$ cat config.mk
export PLATFORM = asap7
export DESIGN_NAME = adder_share_arbiter
export DESIGN_NICKNAME = d
export VERILOG_FILES = /design/src/rtl/adder_share_arbiter.sv
export SDC_FILE = /design/constraint.sdc
export NUM_CORES = 1
export LEC_CHECK = 0
export BUFFER_PORTS_ARGS = -buffer_cell BUFx4_ASAP7_75t_R
export CORE_MARGIN = 0.75
export CORE_UTILIZATION = 25
export CORNER = WC
export CTS_CLUSTER_DIAMETER = 25
export DETAILED_ROUTE_END_ITERATION = 16
export PLACE_DENSITY = 0.52
export SLEW_MARGIN = 5
export SYNTH_ARGS = -nofsm -noshare
export SYNTH_HDL_FRONTEND = slang
export SYNTH_SLANG_ARGS = --single-unit
$ cat constraint.sdc
# times in ps, capacitances in fF
create_clock -name clk -period 360 [get_ports clk]
set_input_delay 108 -clock clk [delete_from_list [all_inputs] [get_ports clk]]
set_output_delay 108 -clock clk [all_outputs]
set_load 5 [all_outputs]
$ cat src/rtl/adder_share_arbiter.sv
// Shares one 3-bit adder between two requesters: round-robin grant, per-requester carry chaining.
// Latency: acceptance to response valid is ADD_LAT+2 cycles; best case one op per ADD_LAT+4 cycles.
// Backpressure: response held until the granted requester takes it; no request accepted meanwhile.
module adder_share_arbiter #(
    parameter int ADD_LAT = 1
) (
    input  logic       clk,
    input  logic       rst,
    input  logic       req0_valid,
    input  logic       req1_valid,
    output logic       req0_ready,
    output logic       req1_ready,
    input  logic [2:0] req0_a,
    input  logic [2:0] req1_a,
    input  logic [2:0] req0_b,
    input  logic [2:0] req1_b,
    input  logic       req0_cin,
    input  logic       req1_cin,
    input  logic       req0_chain,
    input  logic       req1_chain,
    output logic       rsp0_valid,
    output logic       rsp1_valid,
    input  logic       rsp0_ready,
    input  logic       rsp1_ready,
    output logic [2:0] rsp_sum,
    output logic       rsp_cout,
    output logic [2:0] add_a,
    output logic [2:0] add_b,
    output logic       add_cin,
    input  logic [2:0] add_sum,
    input  logic       add_cout,
    output logic       busy,
    output logic       grant_id
);

    typedef enum logic [1:0] {
        ST_IDLE = 2'd0,
        ST_WAIT = 2'd1,
        ST_RESP = 2'd2
    } state_t;

    localparam logic [1:0] LP_LAT = 2'(ADD_LAT);

    state_t     r_state;
    state_t     w_next_state;
    logic [1:0] r_cnt;
    logic       r_holdoff;
    logic       r_last_grant;
    logic       r_grant_id;
    logic [1:0] r_carry_q;
    logic [2:0] r_op_a;
    logic [2:0] r_op_b;
    logic       r_op_cin;
    logic [2:0] r_res_sum;
    logic       r_res_cout;

    logic       w_can_accept;
    logic       w_sel;
    logic       w_accept;
    logic       w_rsp_take;
    logic       w_eff_cin;

    // State register
    always_ff @(posedge clk) begin
        if (rst) begin
            r_state <= ST_IDLE;
        end else begin
            r_state <= w_next_state;
        end
    end

    // Next-state logic
    always_comb begin
        w_next_state = r_state;
        case (r_state)
            ST_IDLE: if (w_accept)        w_next_state = ST_WAIT;
            ST_WAIT: if (r_cnt == 2'd0)   w_next_state = ST_RESP;
            ST_RESP: if (w_rsp_take)      w_next_state = ST_IDLE;
            default:                      w_next_state = ST_IDLE;
        endcase
    end

    // Output logic; r_holdoff keeps the first IDLE cycle after a response closed to requests
    always_comb begin
        w_can_accept = 1'b0;
        rsp0_valid   = 1'b0;
        rsp1_valid   = 1'b0;
        busy         = 1'b0;
        case (r_state)
            ST_IDLE: w_can_accept = !r_holdoff && !rst;
            ST_WAIT: busy = 1'b1;
            ST_RESP: begin
                busy       = 1'b1;
                rsp0_valid = !r_grant_id && !rst;
                rsp1_valid = r_grant_id && !rst;
            end
            default: busy = 1'b0;
        endcase
    end

    assign w_sel      = (req0_valid && req1_valid) ? ~r_last_grant : req1_valid;
    assign req0_ready = w_can_accept && req0_valid && !w_sel;
    assign req1_ready = w_can_accept && req1_valid && w_sel;
    assign w_accept   = req0_ready || req1_ready;
    assign w_rsp_take = (r_state == ST_RESP) && (r_grant_id ? rsp1_ready : rsp0_ready);
    assign w_eff_cin  = w_sel ? (req1_chain ? r_carry_q[1] : req1_cin)
                              : (req0_chain ? r_carry_q[0] : req0_cin);

    always_ff @(posedge clk) begin
        if (rst) begin
            r_cnt        <= 2'd0;
            r_holdoff    <= 1'b0;
            r_last_grant <= 1'b1;
            r_grant_id   <= 1'b0;
            r_carry_q    <= 2'b00;
            r_op_a       <= 3'd0;
            r_op_b       <= 3'd0;
            r_op_cin     <= 1'b0;
            r_res_sum    <= 3'd0;
            r_res_cout   <= 1'b0;
        end else begin
            r_holdoff <= w_rsp_take;
            if (w_accept) begin
                r_op_a       <= w_sel ? req1_a : req0_a;
                r_op_b       <= w_sel ? req1_b : req0_b;
                r_op_cin     <= w_eff_cin;
                r_grant_id   <= w_sel;
                r_last_grant <= w_sel;
                r_cnt        <= LP_LAT;
            end
            if (r_state == ST_WAIT) begin
                if (r_cnt == 2'd0) begin
                    r_res_sum  <= add_sum;
                    r_res_cout <= add_cout;
                end else begin
                    r_cnt <= r_cnt - 2'd1;
                end
            end
            if (w_rsp_take) begin
                r_carry_q[r_grant_id] <= r_res_cout;
            end
        end
    end

    assign add_a    = r_op_a;
    assign add_b    = r_op_b;
    assign add_cin  = r_op_cin;
    assign rsp_sum  = r_res_sum;
    assign rsp_cout = r_res_cout;
    assign grant_id = r_grant_id;

endmodule

$ cat asap7_excerpts/config.mk
# Excerpt of asap7/config.mk
# The design's config.mk overrides what is set with ?=.
export DONT_USE_CELLS          = *x1p*_ASAP7* *xp*_ASAP7*
export DONT_USE_CELLS          += SDF* ICG*
export MIN_ROUTING_LAYER       ?= M2
export MIN_CLK_ROUTING_LAYER   ?= M4
export MAX_ROUTING_LAYER       ?= M7
$ cat asap7_excerpts/tech.lef
# Excerpt of asap7/lef/asap7_tech_1x_201209.lef
LAYER M1
  TYPE ROUTING ;
  DIRECTION VERTICAL ;
  PITCH 0.036 ;
  WIDTH 0.018 ;
END M1
LAYER M2
  TYPE ROUTING ;
  DIRECTION HORIZONTAL ;
  WIDTH 0.018 ;
  PITCH 0.045 0.036 ;
END M2
LAYER M3
  TYPE ROUTING ;
  DIRECTION VERTICAL ;
  PITCH 0.036 ;
  WIDTH 0.018 ;
END M3
LAYER M4
  TYPE ROUTING ;
  DIRECTION HORIZONTAL ;
  PITCH 0.048 ;
  WIDTH 0.024 ;
END M4
LAYER M5
  TYPE ROUTING ;
  DIRECTION VERTICAL ;
  PITCH 0.048 ;
  WIDTH 0.024 ;
END M5
LAYER M6
  TYPE ROUTING ;
  DIRECTION HORIZONTAL ;
  PITCH 0.064 ;
  WIDTH 0.032 ;
END M6
LAYER M7
  TYPE ROUTING ;
  DIRECTION VERTICAL ;
  PITCH 0.064 ;
  WIDTH 0.032 ;
  TYPE ROUTING ;
  DIRECTION VERTICAL ;
END M7
# Excerpt of asap7/lef/asap7sc7p5t_28_R_1x_220121a.lef
SITE asap7sc7p5t
  CLASS CORE ;
  SIZE 0.054 BY 0.270 ;
END asap7sc7p5t
$ cat asap7_excerpts/setRC.tcl
# Excerpt of asap7/setRC.tcl
# Resistance in kohm and capacitance in fF, per um of wire. Final timing uses extracted values instead.
set_layer_rc -layer M2 -resistance 4.62311E-02 -capacitance 1.84542E-01
set_layer_rc -layer M3 -resistance 3.63251E-02 -capacitance 1.53955E-01
set_layer_rc -layer M4 -resistance 2.03083E-02 -capacitance 1.89434E-01
set_layer_rc -layer M5 -resistance 1.93005E-02 -capacitance 1.71593E-01
set_layer_rc -layer M6 -resistance 1.18619E-02 -capacitance 1.76146E-01
set_layer_rc -layer M7 -resistance 1.25311E-02 -capacitance 1.47030E-01
set_wire_rc -signal -resistance 3.23151E-02 -capacitance 1.73323E-01
set_wire_rc -clock -resistance 5.13971E-02 -capacitance 1.44549E-01
$ cat asap7_excerpts/cells.lib
/* Parts of the Liberty data used for synthesis and timing (excerpt, values as in the source). It
   holds, for a selection of cell families, the type with the most instances after synthesis of run
   1. Some cells of the worst setup path after synthesis of run 1 are included. Some of that path's
   arcs have their delay table, with only the index points near the path's slews and loads. Units
   and nominal conditions, the same in each file, are given once. Other cells, attributes and tables
   are omitted. */
/* asap7/lib/NLDM/asap7sc7p5t_INVBUF_RVT_SS_nldm_220122.lib.gz */
library (asap7sc7p5t_INVBUF_RVT_SS_nldm_211120) {
  delay_model : table_lookup;
  capacitive_load_unit (1,ff);
  leakage_power_unit : "1pW";
  time_unit : "1ps";
  voltage_unit : "1V";
  nom_temperature : 100;
  nom_voltage : 0.63;
  operating_conditions (PVT_0P63V_100C) {
    process : 1;
    temperature : 100;
    voltage : 0.63;
  }
  lu_table_template (delay_template_7x7_x1) {
    variable_1 : input_net_transition;
    variable_2 : total_output_net_capacitance;
  }
  cell (BUFx6f_ASAP7_75t_R) {
    area : 0.1458;
    pin (Y) {
      direction : output;
      function : "A";
      max_capacitance : 184.32;
      timing () {
        related_pin : "A";
        timing_sense : positive_unate;
        timing_type : combinational;
        cell_fall (delay_template_7x7_x1) {
          index_1 ("5, 10");
          index_2 ("5.76, 11.52, 23.04");
          values ( \
            "26.8166, 32.4494, 42.4492", \
            "28.6431, 34.2268, 44.2316" \
          );
        }
      }
    }
    pin (A) {
      direction : input;
      capacitance : 1.11924;
    }
  }
  cell (INVx1_ASAP7_75t_R) {
    area : 0.04374;
    leakage_power () {
      value : 707.158;
    }
    pin (Y) {
      direction : output;
      function : "!A";
      max_capacitance : 46.08;
      timing () {
        related_pin : "A";
        timing_sense : negative_unate;
        timing_type : combinational;
        cell_rise (delay_template_7x7_x1) {
          index_1 ("10, 20, 40");
          index_2 ("1.44, 2.88, 5.76, 11.52");
          values ( \
            "16.4251, 25.6911, 44.1006, 80.8881", \
            "20.0288, 29.3156, 47.7034, 84.4857", \
            "26.8262, 36.9058, 55.3468, 92.0173" \
          );
        }
      }
    }
    pin (A) {
      direction : input;
      capacitance : 0.578766;
    }
  }
}
/* asap7/lib/NLDM/asap7sc7p5t_OA_RVT_SS_nldm_211120.lib.gz */
library (asap7sc7p5t_OA_RVT_SS_nldm_211120) {
  cell (OA211x2_ASAP7_75t_R) {
    area : 0.11664;
    leakage_power () {
      value : 2244.72;
    }
    pin (Y) {
      direction : output;
      function : "(A1 * B * C) + (A2 * B * C)";
      max_capacitance : 92.16;
    }
    pin (A1) {
      direction : input;
      capacitance : 0.452518;
    }
    pin (A2) {
      direction : input;
      capacitance : 0.481403;
    }
    pin (B) {
      direction : input;
      capacitance : 0.364942;
    }
    pin (C) {
      direction : input;
      capacitance : 0.375156;
    }
  }
}
/* asap7/lib/NLDM/asap7sc7p5t_SEQ_RVT_SS_nldm_220123.lib */
library (asap7sc7p5t_SEQ_RVT_SS_nldm_220123) {
  cell (DFFHQNx1_ASAP7_75t_R) {
    area : 0.2916;
    leakage_power () {
      value : 3148.24;
    }
    pin (QN) {
      direction : output;
      function : "IQN";
      max_capacitance : 46.08;
    }
    pin (CLK) {
      direction : input;
      capacitance : 0.446638;
    }
    pin (D) {
      direction : input;
      capacitance : 0.524726;
    }
    ff (IQN,IQNN) {
      clocked_on : "CLK";
      next_state : "!D";
    }
  }
}
/* asap7/lib/NLDM/asap7sc7p5t_SIMPLE_RVT_SS_nldm_211120.lib.gz */
library (asap7sc7p5t_SIMPLE_RVT_SS_nldm_211120) {
  lu_table_template (delay_template_7x7_x1) {
    variable_1 : input_net_transition;
    variable_2 : total_output_net_capacitance;
  }
  cell (AND2x2_ASAP7_75t_R) {
    area : 0.08748;
    leakage_power () {
      value : 2258.46;
    }
    pin (Y) {
      direction : output;
      function : "(A * B)";
      max_capacitance : 92.16;
    }
    pin (A) {
      direction : input;
      capacitance : 0.447496;
    }
    pin (B) {
      direction : input;
      capacitance : 0.490388;
    }
  }
  cell (AND3x1_ASAP7_75t_R) {
    area : 0.08748;
    pin (Y) {
      direction : output;
      function : "(A * B * C)";
      max_capacitance : 46.08;
      timing () {
        related_pin : "B";
        timing_sense : positive_unate;
        timing_type : combinational;
        cell_rise (delay_template_7x7_x1) {
          index_1 ("40, 80, 160");
          index_2 ("0.72, 1.44");
          values ( \
            "42.0792, 47.922", \
            "49.7232, 55.8127", \
            "61.1258, 67.4347" \
          );
        }
      }
    }
    pin (A) {
      direction : input;
      capacitance : 0.548668;
    }
    pin (B) {
      direction : input;
      capacitance : 0.511133;
    }
    pin (C) {
      direction : input;
      capacitance : 0.510343;
    }
  }
  cell (NAND2x1_ASAP7_75t_R) {
    area : 0.08748;
    leakage_power () {
      value : 1019.9;
    }
    pin (Y) {
      direction : output;
      function : "(!A) + (!B)";
      max_capacitance : 46.08;
      timing () {
        related_pin : "A";
        timing_sense : negative_unate;
        timing_type : combinational;
        cell_fall (delay_template_7x7_x1) {
          index_1 ("20, 40");
          index_2 ("0.72, 1.44, 2.88");
          values ( \
            "14.6827, 18.1063, 24.5065", \
            "18.3263, 22.4295, 29.7093" \
          );
        }
      }
    }
    pin (A) {
      direction : input;
      capacitance : 0.924899;
    }
    pin (B) {
      direction : input;
      capacitance : 0.924444;
    }
  }
}
### Word level (Yosys, flattened, before mapping)

Index checks and enable logic that the tools add are counted.

* bits in registers: 20
* latch bits: 0
* bits in writable memories: 0
* bits in read-only memories: 0
* output and inout port bits: 17
* logic and storage cells: 61
* memories: 0

* add/sub/neg operators: 1
* multiply operators: 0
* divide/modulo/power cells: 0
* order comparisons: 2
* equality and inequality tests: 5
* shift-type cells: 0
* multiplexer cells: 21
* bitwise gates (word level): 1
* reduce and logical (&&, ||, !) cells: 20

Operators with widths (count)
* 2-bit 2-to-1 mux: 6
* 1-bit logical AND: 10
* 1-bit 2-to-1 mux: 10
* 3-bit 2-to-1 mux: 2
* 2-bit inequality test (second input constant): 3
* 2-bit one-hot mux with 3 select lines: 1
* 1-bit zero test: 4
* 2-bit zero test: 2
* 3-bit AND reduction: 1
* 2-bit bitwise mux: 1
* 2-bit by 1-bit == test with 1-bit output (second input constant): 1
* 2-bit == test (second input constant): 1
* 1-bit by 2-bit less-than comparator with 1-bit output (second input constant): 1
* 2-bit AND reduction: 1
* 2-bit OR reduction: 1
* 2-bit by 1-bit subtractor with 2-bit output (second input constant): 1
* 1-bit demux with 1-bit select: 1
* 1-bit greater-or-equal comparator (second input constant): 1
* 1-bit logical OR: 1
* 1-bit NOT: 1

### Longest topological paths before layout

Gate-level depths: netlist of run 1.

* word-level depth: 9
* depth in mapped cells: 7

### Least setup slack after synthesis of run 1

Ideal clock, no wire load.

* path type: input to output
* from: input rst
* to: output req1_ready
* data arrival time: 290.2 ps
* required time: 252.0 ps
* path slack: -38.2 ps
* stages: 5
* cell sequence: BUFx6f > INVx1 > AND3x1 > NAND2x1 > INVx1

* cells in the longest elaborated chain, start to end: 5

RTL lines
* from (decl): RTL line 8 `input logic rst,`
* 1-bit zero test: RTL line 90 `ST_IDLE: w_can_accept = !r_holdoff && !rst;`
* 1-bit logical AND: RTL line 90
* 1-bit 2-to-1 mux: RTL line 89 `case (r_state)`
* 1-bit logical AND (2 in a row): RTL line 103 `assign req1_ready = w_can_accept && req1_valid && w_sel;`
* to (decl): RTL line 12 `output logic req1_ready,`

No other way between the ends.

### Final worst setup path of run 1

* from: register r_state[0]
* to: output req1_ready

* cells in the longest elaborated chain, start to end: 4

RTL lines
* from (decl): RTL line 44 `state_t r_state;`
* from (signal assigned): RTL line 68 `r_state <= w_next_state;`
* 2-bit zero test: RTL line 89
* 1-bit 2-to-1 mux: RTL line 89
* 1-bit logical AND (2 in a row): RTL line 103

No other way between the ends.

### Cells and area after synthesis of run 1, for the excerpt's cell types

Instances and area
* INVx1: count 22, area of all instances 0.962 um^2
* DFFHQNx1: count 20, area of all instances 5.832 um^2
* NAND2x1: count 17, area of all instances 1.487 um^2
* OA211x2: count 12, area of all instances 1.400 um^2
* AND2x2: count 11, area of all instances 0.962 um^2
* BUFx6f: count 8, area of all instances 1.166 um^2
* AND3x1: count 5, area of all instances 0.437 um^2
* types not in the excerpt (13): count 39, area of all instances 4.257 um^2
* all cells: count 134, area of all instances 16.505 um^2

### Slew, load and delay along the worst setup path after synthesis of run 1

Ideal clock, no wire load.

* path type: input to output
* input arrival: 108.0 ps

Arcs
* BUFx6f: timing arc A->Y, edge in and out fall->fall, slew at the input 0.0 ps, output load 6.62 fF, cell delay 25.8 ps, arrival at the output 133.8 ps
* INVx1: timing arc A->Y, edge in and out fall->rise, slew at the input 18.4 ps, output load 3.57 fF, cell delay 33.1 ps, arrival at the output 167.0 ps
* AND3x1: timing arc B->Y, edge in and out rise->rise, slew at the input 54.6 ps, output load 1.39 fF, cell delay 50.4 ps, arrival at the output 217.3 ps
* NAND2x1: timing arc A->Y, edge in and out rise->fall, slew at the input 31.4 ps, output load 2.45 fF, cell delay 25.4 ps, arrival at the output 242.7 ps
* INVx1: timing arc A->Y, edge in and out fall->rise, slew at the input 32.1 ps, output load 5.00 fF, cell delay 47.5 ps, arrival at the output 290.2 ps

* data arrival time: 290.2 ps
* required time: 252.0 ps
* path slack: -38.2 ps

==> impl_results.md, run 1 <==
- Initial cell density of the core: 26.02%
- Dpl hpwl: 278 um
- Power per Cell Area: 5565 nW/um^2
- Worst clock skew: 5.940 ps
- Placed insts: 237
- RSZ-0062 raised after global routing: true
- Status: finished with violations
- Std cell rows: 29
- Synth cell count leaders: INVx1 (22), DFFHQNx1 (20), NAND2x1 (17)
- GR Overflow Total: 0
- CTS Hold Buffers Added: 0
- Via density: 5.182
- Final Util: 37.20%
- # diodes: 0
- DRT Pass-1 Iters: 2
- Share of cells above drive strength 1: 56.08%
- Wire per inst: 1.389 um
- Global-route wire length before repair: 567 um
- Total track usage: 4.883%
- CTS tree: done
- WL M4: 41 um
- Placement Setup Slack: -40.26 ps
- DRC viols: 0
- Worst-path fanout max: 3
- GR Util M3: 9.174%
- Pleak: 330.8 nW
- Setup CP Type: reg2out
- Synth top area cells: DFFHQNx1 (35%), NAND2x1 (9.0%), OA211x2 (8.5%), BUFx6f (7.1%), AND2x2 (5.8%)
- Crit path capture type: output port
- Gr busiest metal: M2
- Gpl congestion: 0.5194
- # setup viols final: 7
- CP startpoint kind: flip-flop
- YS warnings: 1
- Worst-Margin Slew: 75.18 ps
- Top-area cell type share of the netlist area: 35.34%
- Failing checks: setup timing
- Final net count: 217
- Syn avg cell area: 0.1232 um^2
- Clock tree buffer depth: 2
- Core area: 63.42 um^2
- Setup tns final: -278.8 ps
- H-Tree Depth: 1
- Slew HR: 76.51%
- Net count after synthesis: 160
- Min cycle time layout: 421.6 ps
- Root Buffer: BUFx2
- Final Max Tran Viols: 0
- Sequential area share after synthesis: 35.34%
- Yosys reg bits: 20
- Non-filler cells in the finished layout: 247
- Die H: 9.625 um
- Die width: 9.625 um
- Worst IR Drop VDD: 1.036 mV
- Area added between synthesis and finish: 42.93%
- Top_reg_cell synth: DFFHQNx1
- Maxcap violations: 0
- Most frequent cell after synthesis: INVx1
- M4 Usage GRT: 2.722%
- Tcrit/Tclk final: 117.1%
- Final Hold Viols: 0
- Largest net degree at the start of global routing: 13
- Clock slew at reported path FFs: 52 ps
- Critical path arrival: 314 ps
- Post-synth top area cell: DFFHQNx1
- 1st-iter DRT viols: 13
- Post-Syn Instances: 134
- Ys async rst share: 0%
- Clock Sinks: 20
- Post-route setup slack: -61.56 ps
- Final WL: 343 um
- M2 Use GR: 10.67%
- IO buf count: 42
- Yosys cell types: 20
- Crit path required time: 252 ps
- ANT nets after route: 0
- Min-delay worst type: reg2reg
- Wire length on M2: 142 um
- F_max: 2372 MHz
- Die area: 92.64 um^2
- Number of buffers created by CTS: 3
- Syn Std Cell Area: 16.51 um^2
- Vias in the first global route: 1293
- Ports: 43
- Via count: 1280
- Latest clock arrival within the worst-skew pair: 68 ps
- M3 Wirelength: 149 um
==> cells in the final DEF, fill, tap and decap left out, drive strengths merged, types with 2 or more instances in the layout <==
cell	instances
DFFHQN	20
NOR2	4
NAND2	17
OA21	3
AND3	5
AND2	11
AOI21	2
OA211	12
AOI211	4
OR4	3
BUF	70
AO21	11
INV	23
==> layer usage <==
| layer | vias up | part of all wire [%] |
|---|---|---|
| M7 | - | 0 |
| M6 | 0 | 0 |
| M5 | 0 | 2.9 |
| M4 | 14 | 12 |
| M3 | 66 | 43 |
| M2 | 657 | 41 |
| M1 | 543 | - |
==> cell families (layout without fill, tap and decap cells) <==
kind of cell	Yosys count	in the layout	share of synthesized area [%]
AOI/OAI and AO/OA	34	34	23.23
buffers and inverters	39	93	18.11
and+or+nand+nor	41	42	23.32
DFF	20	20	35.34
==> worst paths after layout <==
kind	startpoint	to	slack (ps)	depth (start not counted)
setup / recovery	r_state[0]	req1_ready	-62	5
hold reg to reg	r_carry_q[0]	r_carry_q[0]	85	1
hold / removal	r_carry_q[0]	r_carry_q[0]	85	1
setup reg to reg	r_state[0]	rsp_sum[0]	-0.1	6
==> metrics by stage <==
stage               total power [mW]  cell area (um^2)  hold WS, ps
floorplan                    0.09623             16.56        81.99
global placement              0.1075             22.06        87.03
detailed placement            0.1077             22.06        85.47
CTS                           0.1314             23.24        86.48
global route                  0.1366             23.59        88.68
finish                        0.1313             23.59        85.42
==> registers in the layout, indices dropped and copies added, names as in the netlist <==
name          flops
grant_id          1
add_b             3
rsp_sum           3
r_last_grant      1
rsp_cout          1
add_a             3
add_cin           1
r_state           2
r_holdoff         1
r_carry_q         2
r_cnt             2
==> critical path: stages, from the launching register on <==
cell	delay [ps]
DFFHQNx1	96
AND2x2	39
AND3x1	44
NAND2x1	23
INVx2	15
BUFx6f	27
==> final cells by class <==
| type | instances | area (um^2) |
|---|---|---|
| fill | 313 | 39.83 |
| multi-input combinational | 76 | 8.092 |
| timing repair buffer | 67 | 6.634 |
| sequential | 20 | 5.832 |
| tap | 58 | 1.691 |
| inverter | 23 | 1.123 |
| clock buffer | 3 | 0.2187 |
==> what timing repair did <==
action	in CTS	in global routing
pin swaps	3	2
gates resized for setup	25	4
cloned	0	1
setup buffers	3	4
setup endpoints to repair	6	12
==> report_power, final <==
| group | switching [mW] | leakage [nW] | total [mW] | internal, mW |
|---|---|---|---|---|
| Combinational | 0.0222 | 274 | 0.0488 | 0.0264 |
| Sequential | 0.00301 | 54.2 | 0.0604 | 0.0574 |
| Clock | 0.0152 | 2.83 | 0.0220 | 0.00677 |
(Power assumes the default switching activity.)
==> run 2, diff against run 1 <==
Settings changed: MAX_ROUTING_LAYER set to M5.
==> run 2 against run 1 <==
  * The run still ends with setup timing unresolved
  * Register-to-register slack worse by 11 ps
  * Hold slack worse by 0.59 ps
  * Highest routed layer unchanged
  * Non-clock buffer count is 3 higher
  * Final cell count is 1.6% higher
  * Clock skew is 0.80 ps higher
  * Critical endpoint is now busy
==> impl_results.md, run 2 (synthesis gave the netlist of run 1 again) <==
- Crit path required time: 252 ps
- Min-delay worst type: reg2reg
- Worst-Margin Slew: 77.95 ps
- DRC viols: 0
- Hold Startpoint: r_carry_q[0]
- Final hold slack: 84.83 ps
- Cell Chain, Critical Path: BUFx2 > NAND2x1 > NAND2x1 > BUFx6f
- H-Tree Depth: 1
- Area added between synthesis and finish: 44.87%
- Std cell rows: 29
- Final Hold Viols: 0
- Pleak: 337.5 nW
- Ports: 43
- # diodes: 0
- Final WL: 354 um
- Wire length on M2: 147 um
- Core area: 63.42 um^2
- Total track usage: 6.295%
- Most numerous cell on the critical path: NAND2x1
- Die area: 92.64 um^2
- Failing checks: setup timing
- Reg2Reg Launch Point: r_state[1]
- Root Buffer: BUFx2
- GR Overflow Total: 0
- CP Buf/Inv Count: 2
- # setup viols final: 12
- Register area: 5.832 um^2
- Clock tree buffer depth: 2
- Status: finished with violations
- IO buf count: 42
- Latest clock arrival within the worst-skew pair: 72 ps
- Multi-input gate area: 8.092 um^2
- Largest net degree at the start of global routing: 13
- Global-route wire length before repair: 563 um
- Number of buffers created by CTS: 3
- Final net count: 220
- F_max: 2345 MHz
- Tcrit/Tclk final: 118.5%
- Via count: 1265
- Die width: 9.625 um
- Setup CP Type: reg2out
- Gpl congestion: 0.5819
- Critical path arrival: 318 ps
- Non-filler cells in the finished layout: 251
- Final Power: 0.1353 mW
- Setup crit start: r_state[1]
- Dpl hpwl: 276.7 um
- CTS Hold Buffers Added: 0
- Crit path max-delay family: flip-flops
- Clock Sinks: 20
- Final Max Tran Viols: 0
- CP startpoint kind: flip-flop
- Die H: 9.625 um
- Worst IR Drop VDD: 1.207 mV
- Worst-path fanout max: 4
- RSZ-0062 raised after global routing: true
- Slew HR: 75.64%
- Final Util: 37.70%
- WL M4: 36 um
- ANT nets after route: 0
- Wire per inst: 1.410 um
- CTS tree: done
- Worst clock skew: 6.737 ps
- Placed insts: 237
- Placement Setup Slack: -40.80 ps
- Slowest cell on the critical path: DFFHQNx1
- Clock slew at reported path FFs: 59 ps
- M3 Wirelength: 160 um
- Vias in the first global route: 1290
- Commonest cells after routing, fill and taps aside: BUFx4 (36), BUFx2 (23), DFFHQNx1 (20), INVx1 (18), NAND2x1 (15)
- Most common cell after layout, fill and taps aside: BUFx4
- Maxcap violations: 0
- Initial cell density of the core: 26.02%
- Via density: 5.040
- Crit path largest cell delay: 116 ps
- Share of cells above drive strength 1: 56.99%
- DRT Pass-1 Iters: 2
- Power per Cell Area: 5659 nW/um^2
- 1st-iter DRT viols: 4
- Crit path capture type: output port
- FILL cells: 327
- Post-route setup slack: -66.43 ps
- Min cycle time layout: 426.4 ps
[run 2: path summary, 6_finish.rpt]
check / slack, ps / end / cells past startpoint
min: 85 / r_carry_q[0] / 1
max: -66 / busy / 4
min reg2reg: 85 / r_carry_q[0] / 1
max reg2reg: -11 / add_a[1] / 6
[run 2: metrics by stage]
stage,setup TNS [ps],area (um^2)
finish,-375.2,23.91
global route,-526.8,23.91
CTS,-391.0,23.31
detailed placement,-362.6,22.06
global placement,-342.2,22.06
floorplan,-92.80,16.56
[run 2: final cells by class]
cell class                 count  share of cell area [%]
tap                           58                   7.073
clock buffer                   3                  0.9146
multi-input combinational     76                   33.84
sequential                    20                   24.39
clock inverter                 1                  0.3049
timing repair buffer          70                   28.78
inverter                      23                   4.695
[run 2: what timing repair did]
| action | 4_1_cts | 5_1_grt |
|---|---|---|
| gates resized for setup | 23 | 7 |
| pin swaps | 6 | 6 |
| setup endpoints to repair | 6 | 19 |
| cloned | 0 | 1 |
| setup buffers | 5 | 4 |
[run 2: metal layers]
layer  vias to the layer above  part of all wire, %  track usage, %
M7                           -                    0               -
M6                           0                    0               -
M5                           0                  2.5           1.232
M4                          14                   10           2.405
M3                          57                   45           9.455
M2                         644                   42           10.51
M1                         550                    -               -
[run 2: report_power, final]
| part | switching, mW | total (mW) | internal (mW) |
|---|---|---|---|
| sequential | 0.00299 | 0.0605 | 0.0574 |
| clock | 0.0173 | 0.0250 | 0.00773 |
| combinational | 0.0225 | 0.0498 | 0.0271 |
| total | 0.0428 | 0.135 | 0.0922 |
[run 2: worst reg2reg max path, delay by kind of cell, from the launching register on]
kind	cells	stage delay, ps
AO/OA/AOI/OAI	2	85
buffers and inverters	3	94
flip-flops	1	116
AND/OR/NAND/NOR	1	75
